### src/rtl/barrido_display.sv
// -----------------------------------------------------------------------------
// barrido_display
//
// Time-multiplexed scanner for a multi-digit display. A prescaler divides clk
// so that each of the 2**N digits is shown for COUNT_MAX clock cycles. The
// digit index rotates 0..2**N-1 and then back to 0. The matching nibble of
// `datos` is presented on `digito`.
//
// Parameters
//   N            digit-index width; 2**N digits are scanned
//   COUNT_MAX    clk cycles per digit slot (1..2**20)
//   BLANK_CYCLES blanking length after each index change (1..COUNT_MAX-1);
//                used only when BARRIDO_BLANKING_EN is defined
//
// Optional feature
//   BARRIDO_BLANKING_EN  when defined, `valido` drops for BLANK_CYCLES cycles
//                        every time the index changes (anti-ghosting). When it
//                        is undefined, `valido` is 1 on every cycle after
//                        reset release.
//
// Ports
//   clk      in   sole clock, rising edge
//   reset_n  in   synchronous active-low reset; overrides everything
//   enable   in   1 = scan advances, 0 = prescaler and index frozen
//   datos    in   packed nibbles, digit k at [4k+3:4k]
//   indice   out  current digit index (feeds a one-hot digit decoder)
//   digito   out  nibble of datos selected by indice
//   avance   out  one-cycle pulse on the first cycle of a new digit slot
//   valido   out  1 = digito/indice may light the display
//
// All outputs come straight from flip-flops.
// -----------------------------------------------------------------------------
module barrido_display #(
    parameter int unsigned N            = 3,
    parameter int unsigned COUNT_MAX    = 100000,
    parameter int unsigned BLANK_CYCLES = 16
) (
    input  logic                  clk,
    input  logic                  reset_n,
    input  logic                  enable,
    input  logic [4*(2**N)-1:0]   datos,
    output logic [N-1:0]          indice,
    output logic [3:0]            digito,
    output logic                  avance,
    output logic                  valido
);

    // A single-cycle slot still needs a 1-bit prescaler, which never leaves 0.
    localparam int unsigned  PW         = (COUNT_MAX > 1) ? $clog2(COUNT_MAX) : 1;
    localparam logic [PW-1:0] PRESC_LAST = PW'(COUNT_MAX - 1);

    logic [PW-1:0] presc_q,  presc_d;
    logic [N-1:0]  indice_q, indice_d;
    logic [3:0]    digito_q, digito_d;
    logic          avance_q, avance_d;
    logic          valido_q, valido_d;
    logic          slot_end;

`ifdef BARRIDO_BLANKING_EN
    localparam int unsigned  BW       = $clog2(BLANK_CYCLES + 1);
    localparam logic [BW-1:0] BLANK_LD = BW'(BLANK_CYCLES);

    logic [BW-1:0] blank_q, blank_d;
`endif

    always_comb begin
        slot_end = enable && (presc_q == PRESC_LAST);

        presc_d  = presc_q;
        indice_d = indice_q;
        avance_d = 1'b0;

        if (slot_end) begin
            presc_d  = '0;
            indice_d = indice_q + N'(1);  // natural wrap 2**N-1 -> 0
            avance_d = 1'b1;
        end else if (enable) begin
            presc_d  = presc_q + PW'(1);
        end

        // Select with the index that will be displayed after this edge, so
        // digito and indice always describe the same digit.
        digito_d = 4'(datos >> {indice_d, 2'b00});

`ifdef BARRIDO_BLANKING_EN
        // The index changes exactly on slot_end edges, so that is where the
        // blanking window restarts. Counting down ignores enable.
        if (slot_end) begin
            blank_d = BLANK_LD;
        end else if (blank_q != '0) begin
            blank_d = blank_q - BW'(1);
        end else begin
            blank_d = '0;
        end
        // Registered valido reflects the counter value after this edge.
        valido_d = (blank_d == '0);
`else
        valido_d = 1'b1;
`endif
    end

    always_ff @(posedge clk) begin
        if (!reset_n) begin
            presc_q  <= '0;
            indice_q <= '0;
            digito_q <= '0;
            avance_q <= 1'b0;
            valido_q <= 1'b0;
`ifdef BARRIDO_BLANKING_EN
            blank_q  <= '0;
`endif
        end else begin
            presc_q  <= presc_d;
            indice_q <= indice_d;
            digito_q <= digito_d;
            avance_q <= avance_d;
            valido_q <= valido_d;
`ifdef BARRIDO_BLANKING_EN
            blank_q  <= blank_d;
`endif
        end
    end

    assign indice = indice_q;
    assign digito = digito_q;
    assign avance = avance_q;
    assign valido = valido_q;

endmodule

### config.mk
export PLATFORM = asap7
export DESIGN_NAME = barrido_display
export DESIGN_NICKNAME = d
export VERILOG_FILES = /design/src/rtl/barrido_display.sv
export SDC_FILE = /design/constraint.sdc
export NUM_CORES = 1
export LEC_CHECK = 0
export BUFFER_PORTS_ARGS = -buffer_cell BUFx3_ASAP7_75t_R
export CAP_MARGIN = 30
export CORE_ASPECT_RATIO = 2
export CORE_MARGIN = 2
export CORE_UTILIZATION = 55
export CORNER = TC
export DETAILED_ROUTE_END_ITERATION = 8
export PLACE_DENSITY = 0.82
export SLEW_MARGIN = 20
export SYNTH_ARGS = -nofsm -noshare
export SYNTH_HDL_FRONTEND = slang
export SYNTH_SLANG_ARGS = --single-unit
### constraint.sdc
# times in ps, capacitances in fF
create_clock -name clk -period 695 [get_ports clk]
set_clock_uncertainty 20 [all_clocks]
set_input_delay 0 -clock clk [delete_from_list [all_inputs] [get_ports clk]]
set_output_delay 0 -clock clk [all_outputs]
set_load 2 [all_outputs]
==> summary.txt, run 1 <==
STA
  – Slew @ Worst Pin: between 100 and 150 ps
  – Max_slew headroom: 0.606
  – Final min period: between 400 and 500 ps
  – Unrepaired setup endpoints after global routing: false
  – Worst setup margin: approximately 260 ps
  – Period utilization: 0.628
  – FMAX: between 2 and 2.5 GHz
  – Final hold vios: 0
  – Slew Limit Fails: 0
  – Setup TNS: 0 ps
  – Final setup fails: 0

Detailed routing
  – M3 wire length: 311 um
  – Vias per cell: 6.30
  – Routed length on M4: 36 um
  – Uppermost layer routed: M5
  – Detailed-route DRC error count: 0
  – First DRT Iteration DRCs: 64
  – Total iterations of the first detailed-routing run: 3
  – Drt total wl: 568 um
  – WL M2: ~180 um
  – Remaining antenna violation count: 0
  – Routed len/inst: around 1.7 um
  – DR vias: about 2100

Cells and area
  – Most frequent cells in the layout: 43 x BUFx3, 28 x AND2x2, 27 x AND3x1
  – Area grow syn2layout: 25.6%
  – Antenna Diode Count: 0
  – Final instance area: approximately 32 um2
  – Commonest non-fill, non-tap cell in the layout: BUFx3
  – Final cell count without fillers: around 330
  – Filler cells: between 200 and 300
  – Layout Nets: just under 300
  – Share of cells above drive strength 1: 0.494

Global route
  – Total gr overflow: 0
  – Vias in the first global route: slightly below 2000
  – First-pass GRT wire length: roughly 900 um
  – Gr usage total: 0.0580
  – Largest net degree at the start of global routing: 21

Clock tree
  – CTS tree: built
  – # resized after CTS: 0
  – Cts bufs inserted: 3
  – Clk root buf: BUFx2
  – Worst skew pair latency: 54 ps
  – CTS clock-pin slew for the worst setup and hold paths: around 50 ps
  – Maximum root-to-sink buffer count: 2
  – H-tree depth: 1
  – CTS sink count: 26

Power and ir drop
  – Peak VDD IR: roughly 0.93 mV
  – Leak: between 0.02 and 0.03 uW
  – Total power: between 70 and 80 uW
  – Pwr dens: between 2000 and 3000 nW/um2

Synth
  – Area contributors post-synth: DFFHQNx1 30%, AND2x2 9.8%, AND3x1 9.4%, AO22x1 8.4%, OA211x2 7.4%
  – Simple-gate area share of the yosys netlist: 0.363
  – Ys flop type: DFFHQNx1
  – XOR/XNOR Fraction of Synth Area: 0.0638
  – Synth top area share: 0.302
  – Synth Register Bits: 26
  – Largest family of logic cells by synthesized area: simple AND/OR/NAND/NOR gates
  – Post-Syn Area: approximately 25 um2
  – Mapped Nets: 239
  – Syn. warnings: 1
  – Cell variety after synth: 25
  – Async SR Flop Fraction: 0
  – Avg Cell Area, Syn: roughly 0.12 um2
  – Sequential area share after synthesis: 0.302
  – Compound-gate portion of the synthesized area: 0.196
  – Area share of fa/ha/maj cells after synthesis: 0
  – Syn Inst Count: ~200
  – Cell type with the largest total area after synthesis: DFFHQNx1

Setup path
  – Crit Path Max Fanout: 18
  – Worst Path Required: roughly 730 ps
  – Setup Crit Path Kind: reg -> reg
  – WP depth: 8
  – Crit path capture: digito[1]$_SDFF_PN0_
  – Worst r2r path cells: 8
  – Arrival @ worst endpoint: ~470 ps
  – Crit end category: register
  – Worst path most repeated cell: BUFx2
  – Reg-to-reg slack, setup: approximately 260 ps
  – Crit path launch: presc_q[11]$_SDFFE_PP0P_
  – Worst r2r src: presc_q[11]$_SDFFE_PP0P_
  – Critical path, cell by cell: AND2x2 > AND5x1 > AND4x1 > XNOR2x2 > OA211x2 > BUFx2 > OR4x1 > BUFx2
  – Crit path buf inv count: 2
  – Crit path max-delay cell type: DFFHQNx1
  – Startpoint Class: register
  – R2R Path End: digito[1]$_SDFF_PN0_
  – Critical path's top delay family: simple AND/OR/NAND/NOR gates
  – Slowest cell delay on critical path: just under 90 ps

Hold path
  – HP Class: in -> reg

Floorplan
  – # IOs: 44
  – Initial Util: 0.582
  – Area of the core: 43.1 um2
  – Row count: 34
  – Chip height: roughly 14 um
  – Die width: 8.78 um
  – Die Area: between 100 and 150 um2

Run
  – Max cap viols: 0

Placement
  – Pre-CTS setup slack: ~300 ps
  – Placed cells: 303
  – Port bufs: 43
  – GP Congestion: between 0.5 and 0.6
  – Post-DP HPWL: 451 um
  – Placed inst area: approximately 30 um2

Run status
  – Status: complete, no violations
## cell usage after synthesis, drive strengths merged, types with 6 or more instances
library cell  count
OR4              11
DFFHQN           26
BUF              12
OA211            16
OR3               8
AND3             27
INV              18
XNOR2             6
AND2             28
AO22             16
NAND2             6
## worst reg2reg max path, delay by kind of cell (launching register included)
| kind | cells | stage delay [ps] |
|---|---|---|
| AO/OA/AOI/OAI | 1 | 40 |
| XOR/XNOR | 1 | 58 |
| buffers and inverters | 2 | 39 |
| flip-flops | 1 | 86 |
| AND/OR/NAND/NOR | 4 | 192 |
## layout make-up
| cell class | count | area (um2) | area share |
|---|---|---|---|
| clock buffers | 4 | 0.335 | 0.0106 |
| inverters | 18 | 0.787 | 0.0250 |
| multi-input cells | 148 | 15.6 | 0.496 |
| flip-flops and latches | 26 | 7.58 | 0.240 |
| well taps | 68 | 1.98 | 0.0628 |
| repair buffers | 63 | 5.22 | 0.165 |
## where the power goes
group          internal [uW]  leakage, uW  switching, uW
registers               44.5      0.00574          0.710
clock network           7.10     0.000341           14.0
logic                   8.98       0.0226           4.24
## repair_timing
item | in CTS | in global routing
setup buffers | 0 | 0
hold endpoints to repair | 26 | 1
hold buffers | 19 | 1
## stage by stage
stage | hold slack [ps] | util
6_report | 4.75 | 0.732
3_5_place_dp | -4.61 | 0.690
3_3_place_gp | -4.24 | 0.690
4_1_cts | 1.01 | 0.730
2_1_floorplan | -30.6 | -
5_1_grt | 3.65 | 0.732
## state kept, by name, summed over array words and instances, names as in the netlist
| register | cells |
|---|---|
| digito | 4 |
| valido | 1 |
| indice | 3 |
| presc_q | 17 |
| avance | 1 |
## layer usage
layer,vias to the layer above,track usage
M7,-,0
M6,0,0
M5,0,0.0274
M4,29,0.0130
M3,102,0.138
M2,1077,0.0991
M1,852,-
## how the worst min path moves through the flow
stage | from | endpoint | slack (ps) | depth (start not counted)
6_report | reset_n | valido$_DFF_P_ | 5 | 5
5_1_grt | reset_n | valido$_DFF_P_ | 4 | 5
4_1_cts | enable | presc_q[0]$_SDFFE_PP0P_ | 1 | 5
3_5_place_dp | reset_n | valido$_DFF_P_ | -5 | 1
3_3_place_gp | reset_n | valido$_DFF_P_ | -4 | 1
2_1_floorplan | reset_n | valido$_DFF_P_ | -31 | 0
## logic make-up after synthesis
family / count (synthesis)
XOR/XNOR: 10
AO/OA/AOI/OAI: 40
flip-flops: 26
buffers and inverters: 30
AND/OR/NAND/NOR: 98
Power figures use the tool's default switching activity.
==> run 2: changes to the inputs <==
--- a/config.mk
+++ b/config.mk
@@ -5,6 +5,7 @@
 export SDC_FILE = /design/constraint.sdc
 export NUM_CORES = 1
 export LEC_CHECK = 0
+export ABC_AREA = 1
 export BUFFER_PORTS_ARGS = -buffer_cell BUFx3_ASAP7_75t_R
 export CAP_MARGIN = 30
 export CORE_ASPECT_RATIO = 2
@@ -12,7 +13,7 @@
 export CORE_UTILIZATION = 55
 export CORNER = TC
 export DETAILED_ROUTE_END_ITERATION = 8
-export PLACE_DENSITY = 0.82
+export PLACE_DENSITY = 0.81
 export SLEW_MARGIN = 20
 export SYNTH_ARGS = -nofsm -noshare
 export SYNTH_HDL_FRONTEND = slang
==> constraint.sdc (replaced) <==
# times in ps, capacitances in fF
create_clock -name clk -period 405 [get_ports clk]
set_clock_uncertainty 20 [all_clocks]
set_input_delay 0 -clock clk [delete_from_list [all_inputs] [get_ports clk]]
set_output_delay 0 -clock clk [all_outputs]
set_load 2 [all_outputs]
==> summary.txt, run 2 <==
Run status
  – Status: complete, no violations

Floorplan
  – # IOs: 44
  – Die Area: about 130 um2
  – Row count: 37
  – Die width: a little over 9 um
  – Initial Util: 0.567
  – Chip height: ~14 um
  – Area of the core: between 50 and 60 um2

Setup path
  – Arrival @ worst endpoint: ~420 ps
  – Worst Path Required: roughly 430 ps
  – Reg-to-reg slack, setup: approximately 12 ps
  – Crit path max-delay cell type: DFFHQNx1
  – Crit end category: register
  – Crit Path Max Fanout: 11
  – Slowest cell delay on critical path: between 80 and 90 ps
  – Worst path most repeated cell: BUFx2
  – Worst r2r path cells: 11
  – Startpoint Class: register
  – Critical path, cell by cell: NAND3x2 > NOR3x2 > NAND3x2 > BUFx3 > NAND3x1 > AOI21x1 > BUFx2 > OAI21x1 > BUFx2 > NAND2x1 > BUFx2
  – R2R Path End: digito[3]$_SDFF_PN0_
  – Worst r2r src: presc_q[13]$_SDFFE_PP0P_
  – Setup Crit Path Kind: reg -> reg

Cells and area
  – Final Core Density: 0.795
  – Share of cells above drive strength 1: 0.468
  – Commonest non-fill, non-tap cell in the layout: BUFx2
  – Antenna Diode Count: 0
  – Most frequent cells in the layout: 86 x BUFx2, 46 x BUFx3, 28 x OAI21x1
  – Area grow syn2layout: 40.1%
  – Layout Nets: ~380
  – Largest register FFs: 17
  – Final instance area: 39.9 um2
  – Largest Register: presc_q

Synth
  – Synth top area share: 0.267
  – Sequential area share after synthesis: 0.267
  – Largest family of logic cells by synthesized area: simple AND/OR/NAND/NOR gates
  – Compound-gate portion of the synthesized area: 0.242
  – Cell type with the largest total area after synthesis: DFFHQNx1
  – XOR/XNOR Fraction of Synth Area: 0.0113
  – Area contributors post-synth: DFFHQNx1 27%, NAND3x1 12%, OAI21x1 11%, AOI21x1 9.0%, NAND2x1 6.5%
  – Synth Register Bits: 26
  – Syn Inst Count: around 220
  – Syn. warnings: 1
  – Area share of fa/ha/maj cells after synthesis: 0
  – Ys flop type: DFFHQNx1
  – Mapped Nets: 257
  – Post-Syn Area: 28.4 um2
  – Cell variety after synth: 29
  – Async SR Flop Fraction: 0
  – Simple-gate area share of the yosys netlist: 0.391
  – Most common cell in the netlist: OAI21x1
  – Commonest cells post-synth: 28 x OAI21x1, 26 x DFFHQNx1, 24 x INVx1
  – Avg Cell Area, Syn: around 0.13 um2

Global route
  – First-pass GRT wire length: 1.16 mm
  – Total gr overflow: 0
  – Vias in the first global route: ~2500
  – Largest net degree at the start of global routing: 18
  – Gr usage total: 0.0704

STA
  – Final setup fails: 0
  – Slew @ Worst Pin: 111 ps
  – FMAX: ~2.5 GHz
  – Setup TNS: 0 ps
  – Final min period: 393 ps
  – Unrepaired setup endpoints after global routing: false
  – Final hold vios: 0
  – Slew Limit Fails: 0
  – Period utilization: 0.970
  – Max_slew headroom: 0.653

Hold path
  – HP Class: in -> reg
  – Min-Delay Startpoint: datos[22]
  – Worst hold path depth: 7
  – Hold path endpoint: digito[2]$_SDFF_PN0_

Detailed routing
  – M3 wire length: around 410 um
  – Total iterations of the first detailed-routing run: 3
  – Routed length on M4: 55 um
  – WL M2: between 200 and 250 um
  – Drt total wl: a little over 700 um
  – DR vias: approximately 2400
  – Remaining antenna violation count: 0
  – Detailed-route DRC error count: 0
  – Routed len/inst: between 1.5 and 2 um
  – First DRT Iteration DRCs: 31
  – Vias per cell: between 5 and 6

Run
  – Max cap viols: 0

Power and ir drop
  – Comb pwr share: 0.225
  – Pwr dens: 3570 nW/um2
  – Switching power: 37.7 uW
  – Leak: 0.0345 uW
  – Pint: about 100 uW
  – Peak VDD IR: roughly 1.6 mV
  – Clock power share: 0.233
  – Sequential share of power: 0.542
  – Sw Ratio: 0.265

Clock tree
  – CTS tree: built
  – Clk root buf: BUFx2
  – Maximum root-to-sink buffer count: 2
  – Post-CTS setup buffer count: 0
  – CTS clock-pin slew for the worst setup and hold paths: just under 50 ps
  – Worst skew pair latency: between 50 and 60 ps
  – CTS sink count: 26
  – H-tree depth: 1
  – Cts bufs inserted: 3

Placement
  – Post-DP HPWL: just under 500 um
  – GP Congestion: 0.530
  – Port bufs: 43
  – Placed inst area: roughly 33 um2
-- run 2: per-layer routing --
| metal | share of wire | global-route usage | up-vias |
|---|---|---|---|
| M6 | 0 | 0 | 0 |
| M3 | 0.57 | 0.175 | 111 |
| M1 | - | - | 986 |
| M5 | 0.039 | 0.0205 | 0 |
| M4 | 0.076 | 0.0137 | 23 |
| M7 | 0 | 0 | - |
| M2 | 0.32 | 0.124 | 1264 |
-- run 2: worst max path at each step --
| stage | cells past startpoint | to | startpoint | slack [ps] |
|---|---|---|---|---|
| after CTS | 14 | digito[3]$_SDFF_PN0_ | presc_q[8]$_SDFFE_PP0P_ | 5 |
| final | 11 | digito[3]$_SDFF_PN0_ | presc_q[13]$_SDFFE_PP0P_ | 12 |
| after global placement | 9 | digito[2]$_SDFF_PN0_ | presc_q[2]$_SDFFE_PP0P_ | 56 |
| after floorplan | 13 | digito[1]$_SDFF_PN0_ | presc_q[8]$_SDFFE_PP0P_ | 92 |
| after global routing | 13 | digito[0]$_SDFF_PN0_ | presc_q[8]$_SDFFE_PP0P_ | 1 |
| after detailed placement | 9 | digito[2]$_SDFF_PN0_ | presc_q[2]$_SDFFE_PP0P_ | 54 |
-- run 2: logic make-up (layout without fill, tap and decap cells) --
logic type | after synthesis | after routing
simple gates | 95 | 95
compound gates | 61 | 61
buf+inv | 38 | 162
flops | 26 | 26
xor+xnor | 2 | 2
-- run 2: per-stage QoR --
stage               setup WS (ps)  std cells  hold slack [ps]  total power [uW]
finish                       12.3        420             4.43               142
global placement             55.5        333            -10.4               100
global route                 1.03        420             4.72               146
floorplan                    91.8        222            -30.6              88.9
detailed placement           53.8        333            -10.3               100
CTS                          4.84        420            0.292               142
-- run 2: critical path, delay by kind of cell, from the launching register on --
kind,cells,cell delay [ps]
AOI/OAI and AO/OA,2,23
buffers and inverters,4,116
DFF,1,85
and+or+nand+nor,5,138
-- run 2: layout make-up --
| cell class | instances | area, um2 |
|---|---|---|
| fillers | 223 | 10.3 |
| well taps | 74 | 2.16 |
| multi-input cells | 158 | 18.3 |
| clock buffers | 3 | 0.219 |
| flip-flops and latches | 26 | 7.58 |
| repair buffers | 129 | 10.1 |
| clock inverters | 1 | 0.0729 |
| inverters | 29 | 1.44 |
-- run 2: power by group through the flow --
stage | logic (uW) | registers, uW | clock network (uW)
after global routing | 33.4 | 77.2 | 35.6
final | 31.9 | 77.1 | 33.1
after global placement | 19.7 | 80.6 | 0
after floorplan | 8.47 | 80.5 | 0
after detailed placement | 19.7 | 80.6 | 0
after CTS | 31.2 | 77.1 | 33.6
-- run 2: repair_timing --
action / in CTS / in global routing
gates resized for setup: 0 / 2
hold buffers: 83 / 0
hold endpoints to repair: 16 / 0
setup endpoints to repair: 0 / 4
==> run 3: changes to the inputs <==
--- a/config.mk
+++ b/config.mk
@@ -8,12 +8,14 @@
 export ABC_AREA = 1
 export BUFFER_PORTS_ARGS = -buffer_cell BUFx3_ASAP7_75t_R
 export CAP_MARGIN = 30
+export CELL_PAD_IN_SITES_DETAIL_PLACEMENT = 1
+export CELL_PAD_IN_SITES_GLOBAL_PLACEMENT = 1
 export CORE_ASPECT_RATIO = 2
 export CORE_MARGIN = 2
-export CORE_UTILIZATION = 55
+export CORE_UTILIZATION = 44
 export CORNER = TC
 export DETAILED_ROUTE_END_ITERATION = 8
-export PLACE_DENSITY = 0.81
+export PLACE_DENSITY_LB_ADDON = 0.1
 export SLEW_MARGIN = 20
 export SYNTH_ARGS = -nofsm -noshare
 export SYNTH_HDL_FRONTEND = slang
==> summary.txt, run 3 (synthesized netlist as in run 2, its figures left out) <==
Clock tree
  – Cts bufs inserted: 3
  – Worst skew pair latency: approximately 56 ps
  – CTS tree: built
  – CTS clock-pin slew for the worst setup and hold paths: 28 ps
  – CTS sink count: 26
  – Maximum root-to-sink buffer count: 2
  – Clk root buf: BUFx4
  – H-tree depth: 1

Cells and area
  – Area grow syn2layout: 38.8%
  – Area occupied by registers: roughly 7.6 um2
  – Largest Register: presc_q
  – Antenna Diode Count: 0
  – Largest register FFs: 17
  – Filler cells: approximately 530
  – Layout Nets: between 300 and 400
  – Share of cells above drive strength 1: 0.450
  – Commonest non-fill, non-tap cell in the layout: BUFx2
  – Most frequent cells in the layout: 60 x BUFx2, 55 x BUFx3, 28 x OAI21x1
  – Area taken by multi-input logic gates: 18.3 um2

Placement
  – Post-DP HPWL: 573 um
  – Port bufs: 43
  – GP Congestion: around 0.52

Detailed routing
  – Total iterations of the first detailed-routing run: 5
  – First DRT Iteration DRCs: 25
  – Detailed-route DRC error count: 0
  – Routed len/inst: just under 2 um
  – DR vias: 2343
  – M3 wire length: approximately 480 um
  – Vias per cell: approximately 5.6
  – Routed length on M4: about 41 um
  – Remaining antenna violation count: 0
  – Drt total wl: roughly 800 um
  – WL M2: about 240 um

Floorplan
  – Die width: ~9.7 um
  – Die Area: 149 um2
  – Chip height: around 15 um
  – # IOs: 44
  – Row count: 41
  – Area of the core: 62.2 um2
  – Initial Util: 0.458

STA
  – Final min period: ~380 ps
  – Slew @ Worst Pin: roughly 110 ps
  – Unrepaired setup endpoints after global routing: false
  – Final setup fails: 0
  – Slew Limit Fails: 0
  – Max_slew headroom: 0.647
  – FMAX: 2.61 GHz
  – Final hold vios: 0
  – Setup TNS: 0 ps
  – Period utilization: 0.947

Power and ir drop
  – Pwr dens: 3630 nW/um2
  – Peak VDD IR: ~2.4 mV
  – Leak: between 0.03 and 0.04 uW
  – Total power: between 100 and 150 uW

Hold path
  – Hold path endpoint: digito[1]$_SDFF_PN0_
  – Worst hold path depth: 7
  – HP Class: in -> reg
  – Min-Delay Startpoint: datos[29]

Setup path
  – Setup Crit Path Kind: reg -> reg
  – Slowest cell delay on critical path: ~70 ps
  – R2R Path End: digito[1]$_SDFF_PN0_
  – Crit path max-delay cell type: DFFHQNx1
  – Worst path most repeated cell: BUFx2
  – Reg-to-reg slack, setup: approximately 21 ps
  – Critical path's top delay family: buffers and inverters
  – Arrival @ worst endpoint: between 400 and 500 ps
  – Crit path buf inv count: 6
  – Worst r2r path cells: 14
  – Crit Path Max Fanout: 10
  – Worst Path Required: approximately 440 ps
  – Startpoint Class: register
  – Crit end category: register
  – Critical path, cell by cell: NOR2x2 > NAND2x2 > NOR3x2 > NAND3x2 > INVx2 > BUFx6f > OAI21x1 > BUFx2 > AOI21x1 > BUFx2 > OAI21x1 > BUFx2 > NAND2x1 > BUFx2
  – Worst r2r src: presc_q[9]$_SDFFE_PP0P_
  – Crit path launch: presc_q[9]$_SDFFE_PP0P_

Global route
  – First-pass GRT wire length: approximately 1.2 mm
  – Gr usage total: 0.0630
  – Largest net degree at the start of global routing: 17
  – Total gr overflow: 0
  – Vias in the first global route: 2373

Run status
  – Status: complete, no violations

Run
  – Max cap viols: 0
[run 3: cell count changes in the layout (fill, tap and decap cells not counted), sizes merged]
cell and delta:
BUF -12, INV -1
[run 3: cell type report]
type	instances	area share
clock buffer	3	0.00775
sequential	26	0.192
tap	82	0.0605
inverter	29	0.0358
multi-input combinational	158	0.464
timing repair buffer	117	0.240
[run 3: where the power goes]
group	switching (uW)	total, uW	internal, uW
sequential	1.01	77.4	76.4
combinational	11.8	29.1	17.3
clock	23.2	36.9	13.6
total	36.0	143	107
[run 3: what timing repair did]
item	in CTS	in global routing
setup buffers	0	10
endpoints found under the setup margin	0	4
hold endpoints to repair	13	0
gates resized for setup	0	1
hold buffers	60	0
[run 3: layer usage]
| layer | part of all wire | track usage | up-vias |
|---|---|---|---|
| M1 | - | - | 961 |
| M2 | 0.30 | 0.104 | 1272 |
| M3 | 0.60 | 0.160 | 79 |
| M4 | 0.051 | 0.0143 | 31 |
| M5 | 0.044 | 0.0195 | 0 |
| M6 | 0 | 0 | 0 |
| M7 | 0 | 0 | - |
[run 3: worst register-to-register path, stage delays in order, from the launching register on]
cell,delay (ps)
DFFHQNx1,70
NOR2x2,28
NAND2x2,24
NOR3x2,23
NAND3x2,25
INVx2,28
BUFx6f,32
OAI21x1,18
BUFx2,22
AOI21x1,9
BUFx2,24
OAI21x1,13
BUFx2,22
NAND2x1,9
BUFx2,18
[run 3: per-stage QoR]
step	cell area, um2	utilization	hold slack (ps)	setup WS [ps]	cells
2_1_floorplan	28.4	-	-30.6	91.8	222
3_3_place_gp	33.9	0.546	-11.8	64.5	342
3_5_place_dp	33.9	0.546	-12.0	61.3	342
4_1_cts	38.6	0.621	2.87	6.02	405
5_1_grt	39.5	0.635	9.03	7.29	415
6_report	39.5	0.635	7.00	21.3	415
[run 3: worst max path at each step]
| stage | end | slack, ps | cells past startpoint |
|---|---|---|---|
| 2_1_floorplan | digito[1]$_SDFF_PN0_ | 92 | 13 |
| 3_3_place_gp | presc_q[11]$_SDFFE_PP0P_ | 64 | 6 |
| 3_5_place_dp | digito[0]$_SDFF_PN0_ | 61 | 11 |
| 4_1_cts | digito[3]$_SDFF_PN0_ | 6 | 13 |
| 5_1_grt | digito[1]$_SDFF_PN0_ | 7 | 14 |
| 6_report | digito[1]$_SDFF_PN0_ | 21 | 14 |
